`config.mk`:
```
export PLATFORM = ihp-sg13g2
export DESIGN_NAME = line_clear_sequencer
export DESIGN_NICKNAME = d
export VERILOG_FILES = /design/src/rtl/tetris_pkg.sv /design/src/rtl/row_compactor.sv /design/src/rtl/line_clear_sequencer.sv
export SDC_FILE = /design/constraint.sdc
export NUM_CORES = 2
export LEC_CHECK = 0
export ABC_AREA = 0
export ABC_CLOCK_PERIOD_IN_PS = 3800
export BUFFER_PORTS_ARGS = -buffer_cell sg13g2_buf_2
export CORE_ASPECT_RATIO = 1.5
export CORE_MARGIN = 22
export CORE_UTILIZATION = 55
export CTS_CLUSTER_DIAMETER = 60
export DETAILED_ROUTE_END_ITERATION = 10
export GPL_TIMING_DRIVEN = 0
export PLACE_DENSITY = 0.82
export SYNTH_ARGS = -nofsm -noshare
export SYNTH_HDL_FRONTEND = slang
export SYNTH_SLANG_ARGS = --single-unit
```
`constraint.sdc`:
```
create_clock -name clk -period 3.8 [get_ports clk]
set_input_delay 0.76 -clock clk [delete_from_list [all_inputs] [get_ports clk]]
set_output_delay 0.76 -clock clk [all_outputs]
set_load 0.02 [all_outputs]
```
`src/rtl/tetris_pkg.sv`:
```
`default_nettype none
// ============================================================================
// Module      : tetris_pkg
// Description : Playfield geometry, sequencer state encoding, row indexing.
// Revision    : 1.0
// ============================================================================
package tetris_pkg;

    localparam int COLS  = 10;
    localparam int ROWS  = 20;
    localparam int CELLS = 200;

    typedef enum logic [2:0] {
        S_IDLE       = 3'd0,
        S_WAIT_FRAME = 3'd1,
        S_FLASH_ON   = 3'd2,
        S_FLASH_OFF  = 3'd3,
        S_COLLAPSE   = 3'd4,
        S_DONE       = 3'd5
    } state_t;

    // Bit index of column 0 of the given row.
    function automatic logic [7:0] row_base(input logic [4:0] row);
        return 8'(row) * 8'(COLS);
    endfunction

endpackage
`default_nettype wire

```
`src/rtl/row_compactor.sv`:
```
`default_nettype none
// ============================================================================
// Module      : row_compactor
// Description : Bottom-up row compaction, one source row per cycle.
// Revision    : 1.0
// ============================================================================
module row_compactor
    import tetris_pkg::*;
(
    input  logic             clk,
    input  logic             clr,
    input  logic             i_load,
    input  logic             i_run,
    input  logic [CELLS-1:0] i_src,
    input  logic [ROWS-1:0]  i_full_rows,
    output logic             o_last,
    output logic [CELLS-1:0] o_result
);

    logic [CELLS-1:0] r_work;
    logic [4:0]       r_rd;
    logic [4:0]       r_wr;
    logic             w_keep;

    // o_result already contains the row being copied this cycle, so the
    // caller can capture the finished buffer on the same edge as o_last.
    always_comb begin
        w_keep   = i_run && !i_full_rows[r_rd];
        o_result = r_work;
        if (w_keep) begin
            o_result[row_base(r_wr) +: COLS] = i_src[row_base(r_rd) +: COLS];
        end
    end

    assign o_last = (r_rd == 5'd0);

    always_ff @(posedge clk) begin
        if (clr) begin
            r_work <= '0;
            r_rd   <= '0;
            r_wr   <= '0;
        end else if (i_load) begin
            r_work <= '0;
            r_rd   <= 5'(ROWS - 1);
            r_wr   <= 5'(ROWS - 1);
        end else if (i_run) begin
            r_work <= o_result;
            r_rd   <= r_rd - 5'd1;
            if (w_keep) begin
                r_wr <= r_wr - 5'd1;
            end
        end
    end

endmodule
`default_nettype wire

```
`src/rtl/line_clear_sequencer.sv`:
```
`default_nettype none
// ============================================================================
// Module      : line_clear_sequencer
// Description : Freezes, blinks and collapses full playfield rows, updating
//               the displayed matrix only on frame boundaries.
// Revision    : 1.0
// ============================================================================
module line_clear_sequencer
    import tetris_pkg::*;
#(
    parameter int FLASH_FRAMES = 8,
    parameter int FLASH_BLINKS = 3
)(
    input  logic             clk,
    input  logic             clr,
    input  logic             frame_start,
    input  logic             start,
    input  logic [CELLS-1:0] matrix_in,
    output logic             busy,
    output logic             done,
    output logic [2:0]       lines_cleared,
    output logic [CELLS-1:0] matrix_out,
    output logic [CELLS-1:0] matrix_disp,
    output logic [CELLS-1:0] flash
);

    localparam logic [7:0] c_frame_last = 8'(FLASH_FRAMES - 1);
    localparam logic [3:0] c_blink_last = 4'(FLASH_BLINKS - 1);

    state_t           r_state;
    state_t           w_next_state;
    logic [CELLS-1:0] r_snap;
    logic [7:0]       r_frame_cnt;
    logic [3:0]       r_blink_cnt;
    logic [ROWS-1:0]  w_full_rows;
    logic [CELLS-1:0] w_full_mask;
    logic [4:0]       w_nfull;
    logic             w_frame_wrap;
    logic             w_cmp_load;
    logic             w_cmp_run;
    logic             w_cmp_last;
    logic [CELLS-1:0] w_cmp_result;

    for (genvar r = 0; r < ROWS; r++) begin : g_rows
        assign w_full_rows[r]                = &r_snap[r*COLS +: COLS];
        assign w_full_mask[r*COLS +: COLS]   = {COLS{w_full_rows[r]}};
    end

    always_comb begin
        w_nfull = '0;
        for (int r = 0; r < ROWS; r++) begin
            w_nfull = w_nfull + 5'(w_full_rows[r]);
        end
    end

    assign w_frame_wrap = frame_start && (r_frame_cnt == c_frame_last);

    always_ff @(posedge clk) begin
        if (clr) begin
            r_state <= S_IDLE;
        end else begin
            r_state <= w_next_state;
        end
    end

    always_comb begin
        w_next_state = r_state;
        case (r_state)
            S_IDLE: begin
                if (start) w_next_state = S_WAIT_FRAME;
            end
            S_WAIT_FRAME: begin
                if (w_nfull == 5'd0)  w_next_state = S_COLLAPSE;
                else if (frame_start) w_next_state = S_FLASH_ON;
            end
            S_FLASH_ON: begin
                if (w_frame_wrap) w_next_state = S_FLASH_OFF;
            end
            S_FLASH_OFF: begin
                if (w_frame_wrap) begin
                    w_next_state = (r_blink_cnt == c_blink_last) ? S_COLLAPSE : S_FLASH_ON;
                end
            end
            S_COLLAPSE: begin
                if (w_cmp_last) w_next_state = S_DONE;
            end
            S_DONE:  w_next_state = S_IDLE;
            default: w_next_state = S_IDLE;
        endcase
    end

    always_comb begin
        busy       = (r_state == S_WAIT_FRAME) || (r_state == S_FLASH_ON) ||
                     (r_state == S_FLASH_OFF)  || (r_state == S_COLLAPSE);
        done       = (r_state == S_DONE);
        w_cmp_run  = (r_state == S_COLLAPSE);
        w_cmp_load = (r_state != S_COLLAPSE) && (w_next_state == S_COLLAPSE);
    end

    // Results are captured on the edge into DONE so they are valid with done.
    always_ff @(posedge clk) begin
        if (clr) begin
            r_snap        <= '0;
            r_frame_cnt   <= '0;
            r_blink_cnt   <= '0;
            matrix_disp   <= '0;
            matrix_out    <= '0;
            lines_cleared <= '0;
            flash         <= '0;
        end else begin
            flash <= (w_next_state == S_FLASH_ON) ? w_full_mask : '0;
            case (r_state)
                S_IDLE: begin
                    if (frame_start || start) matrix_disp <= matrix_in;
                    if (start)                r_snap      <= matrix_in;
                end
                S_WAIT_FRAME: begin
                    r_frame_cnt <= '0;
                    r_blink_cnt <= '0;
                end
                S_FLASH_ON: begin
                    if (frame_start) begin
                        r_frame_cnt <= w_frame_wrap ? 8'd0 : r_frame_cnt + 8'd1;
                    end
                end
                S_FLASH_OFF: begin
                    if (frame_start) begin
                        r_frame_cnt <= w_frame_wrap ? 8'd0 : r_frame_cnt + 8'd1;
                        if (w_frame_wrap) r_blink_cnt <= r_blink_cnt + 4'd1;
                    end
                end
                S_COLLAPSE: begin
                    if (w_cmp_last) begin
                        matrix_out    <= w_cmp_result;
                        matrix_disp   <= w_cmp_result;
                        lines_cleared <= 3'(w_nfull);
                    end
                end
                default: ;
            endcase
        end
    end

    row_compactor u_row_compactor (
        .clk         (clk),
        .clr         (clr),
        .i_load      (w_cmp_load),
        .i_run       (w_cmp_run),
        .i_src       (r_snap),
        .i_full_rows (w_full_rows),
        .o_last      (w_cmp_last),
        .o_result    (w_cmp_result)
    );

endmodule
`default_nettype wire

```
==> results.tsv <==
stage	metric	value	unit
clocking	clkTransAtPathRegs	30	ps
die	die_w	376	µm
hold_path	hp-start	matrix_out[16]$_SDFFE_PP0P_	
cells_and_area	drive_above_1_share	20.8	%
power_and_ir_drop	totalPowerFinal	27.9	mW
critical_path	cpMaxStageDelayCell	buf_1	
grt	antenna_found_initial	4	
timing	layout_setup_ws	-114	ps
job	cap_violations	0	
timing	fmax	255	MHz
cells_and_area	nFillCells	7303	
place	placedCellCount	7755	
critical_path	path_class	reg -> reg	
power_and_ir_drop	irDropWorstVdd	5960	µV
detailed_routing	metal3_length	148000	µm
clocking	cts-root-buf	buf_16	
clocking	cts.path.max_buffers	3	
detailed_routing	via_per_inst	7.40	
critical_path	setup.worst_path.start	u_row_compactor.r_rd[0]$_SDFFE_PP0P_	
die	start_util	55.4	%
detailed_routing	wl_metal4	95700	µm
timing	max_slew_margin	74.4	%
die	nWellTaps	0	
critical_path	crit_fanout	8	
place	dpl.hpwl	336000	µm
critical_path	crit_arrival	4160	ps
grt	grt_pass1_vias	51200	
critical_path	cpMostUsedCell	buf_1	
detailed_routing	metal2_length	147000	µm
die	coreArea	164000	µm²
clocking	numCtsBuffers	129	
cells_and_area	area_growth	28.9	%
detailed_routing	routed_wl	404000	µm
critical_path	r2r_start	u_row_compactor.r_rd[0]$_SDFFE_PP0P_	
synthesis	synth_largest_area_cell	dfrbpq_1	
timing	hold_ws	296	ps
timing	tightest_slew	642	ps
grt	grt.total_usage	24.6	%
timing	drv_slew	0	
detailed_routing	wl_per_cell	50.1	µm
grt	overflow	0	
timing	clock_skew	22.5	ps
critical_path	endpoint_kind	flip-flop	
synthesis	synth.top_cell.area_share	45.8	%
clocking	cts_htree_levels	4	
timing	drv_fanout	1	
synthesis	synth-seq-cells	848	
place	dp_slack	-2830	ps
detailed_routing	vias	59700	
synthesis	synth-seq-area-share	45.8	%
critical_path	crit_path_max_incr_delay	270	ps
detailed_routing	drt-initial-drc-count	10500	
clocking	postCtsHoldBufs	0	
cells_and_area	final_cells	8065	
power_and_ir_drop	cellPowerDensity	238	nW/µm²
timing	finalSetupViolations	149	
hold_path	hp-class	reg -> reg	
cells_and_area	nNetsFinal	8254	
power_and_ir_drop	leakagePower	3790	nW
synthesis	netlist_area	90800	µm²
synthesis	postSynthCellCount	5689	
place	finalWeightedCongestion	0.832	
synthesis	yosysWarnings	1	
detailed_routing	top_layer_used	Metal5	
place	io_buffers	805	
synthesis	synthDistinctLibCells	41	
grt	grt_max_degree	17	
status	violations	fanout limit, setup timing	
timing	period_needed	3910	ps
grt	grt_pass1_wl	524000	µm
clocking	cts_tree	done	
detailed_routing	firstDrtPassIters	8	
die	rows	131	
die	ios	809	
timing	hold_viol_final	0	
synthesis	syn_area_per_cell	16.0	µm²
synthesis	synth_most_common_cell	dfrbpq_1	
critical_path	worst_ep_required_time	4050	ps
synthesis	ys_top_cells_by_count	dfrbpq_1 (848), nand2_1 (768), buf_1 (719), a21oi_1 (676), nor2_1 (506)	
die	dieArea	204000	µm²
timing	min_period_over_period	103	%
die	die_h	542	µm
clocking	clk_latency	380	ps
synthesis	synth_area_leaders	dfrbpq_1 (46%), a21oi_1 (6.8%), mux4_1 (6.2%), nand2_1 (6.1%), buf_1 (5.7%)	
critical_path	start_kind	flip-flop	
synthesis	ys.flop_type	dfrbpq_1	
status	status	finished, violations left	
detailed_routing	route.antenna.remaining_nets	0	
detailed_routing	drc_errors	0	
timing	setup_tns	-5700	ps
clocking	clock_sinks	848	
==> final timing paths <==
| path | to | slack, ps | cells past startpoint |
|---|---|---|---|
| setup / recovery | matrix_disp[193]$_SDFFE_PP0P_ | -110 | 25 |
| hold / removal | matrix_out[16]$_SDFFE_PP0P_ | 300 | 2 |
| setup reg to reg | matrix_disp[193]$_SDFFE_PP0P_ | -110 | 25 |
| hold reg to reg | matrix_out[16]$_SDFFE_PP0P_ | 300 | 2 |
==> per-layer routing <==
layer   global-route usage, %  vias up
Metal1                      -    23900
Metal4                   14.0     1497
Metal3                   33.3     7145
Metal2                   53.3    27100
Metal5                   1.15        -
==> logic make-up (layout without fill, tap and decap cells) <==
family	Yosys count	after routing	share of synthesized area [%]
buf+inv	1017	2545	9.77
compound gates	1393	1393	15.0
flops	848	848	45.8
other cells	1	849	0.00799
mux	298	298	9.21
simple gates	2076	2076	19.3
xor+xnor	56	56	0.895
==> layout make-up <==
type / instances / area [µm²] / share of cell area, %
diodes: 1 / 5.44 / 0.00465
plain buffers: 901 / 8540 / 7.30
clock buffers: 135 / 6120 / 5.23
clock inverters: 10 / 67.1 / 0.0573
inverters: 91 / 508 / 0.434
multi-input cells: 3823 / 40700 / 34.8
flip-flops and latches: 848 / 41500 / 35.5
tie cells: 848 / 6150 / 5.26
repair buffers: 1408 / 13400 / 11.4
==> flip-flops by register name, summed over array words and instances (netlist names) <==
name / flops
matrix_out: 200
r_snap: 200
r_blink_cnt: 4
r_state: 3
lines_cleared: 3
flash: 20
u_row_compactor.r_wr: 5
u_row_compactor.r_work: 200
u_row_compactor.r_rd: 5
r_frame_cnt: 8
matrix_disp: 200
==> cells in the final DEF, fill, tap and decap left out, types with 89 or more instances in the layout <==
| cell type | instances |
|---|---|
| buf_16 | 162 |
| nand2_1 | 761 |
| buf_4 | 117 |
| nor2_1 | 499 |
| nor3_1 | 116 |
| buf_2 | 1018 |
| mux2_1 | 148 |
| inv_1 | 93 |
| dfrbpq_1 | 846 |
| nor2_2 | 146 |
| o21ai_1 | 391 |
| a21oi_1 | 644 |
| buf_1 | 1058 |
| tiehi | 848 |
| mux4_1 | 148 |
| buf_8 | 89 |
| a22oi_1 | 170 |
==> power by group <==
group          switching [mW]  total (mW)  internal (mW)
clock network            2.86        8.03           5.16
logic                    4.34        6.77           2.43
registers               0.234        13.1           12.9
total                    7.44        27.9           20.5
==> worst max-delay path: cells and delay by family (launching register included) <==
family / cells / cell delay, ps
buffers and inverters: 12 / 2030
AOI/OAI and AO/OA: 8 / 1090
and+or+nand+nor: 4 / 380
DFF: 1 / 170
muxes: 1 / 110
==> repair_timing <==
item	in CTS	in global routing
setup endpoints to repair	631	543
pin swaps	76	38
setup buffers	141	46
gates cloned	0	0
gates resized for setup	281	137
==> stage by stage <==
step / util (%) / area [µm²]
after floorplan: - / 96900
after global placement: 63.6 / 104000
after detailed placement: 65.4 / 107000
after CTS: 70.8 / 116000
after global routing: 71.4 / 117000
final: 71.4 / 117000
Note: power is estimated with default switching activity, not from simulation.
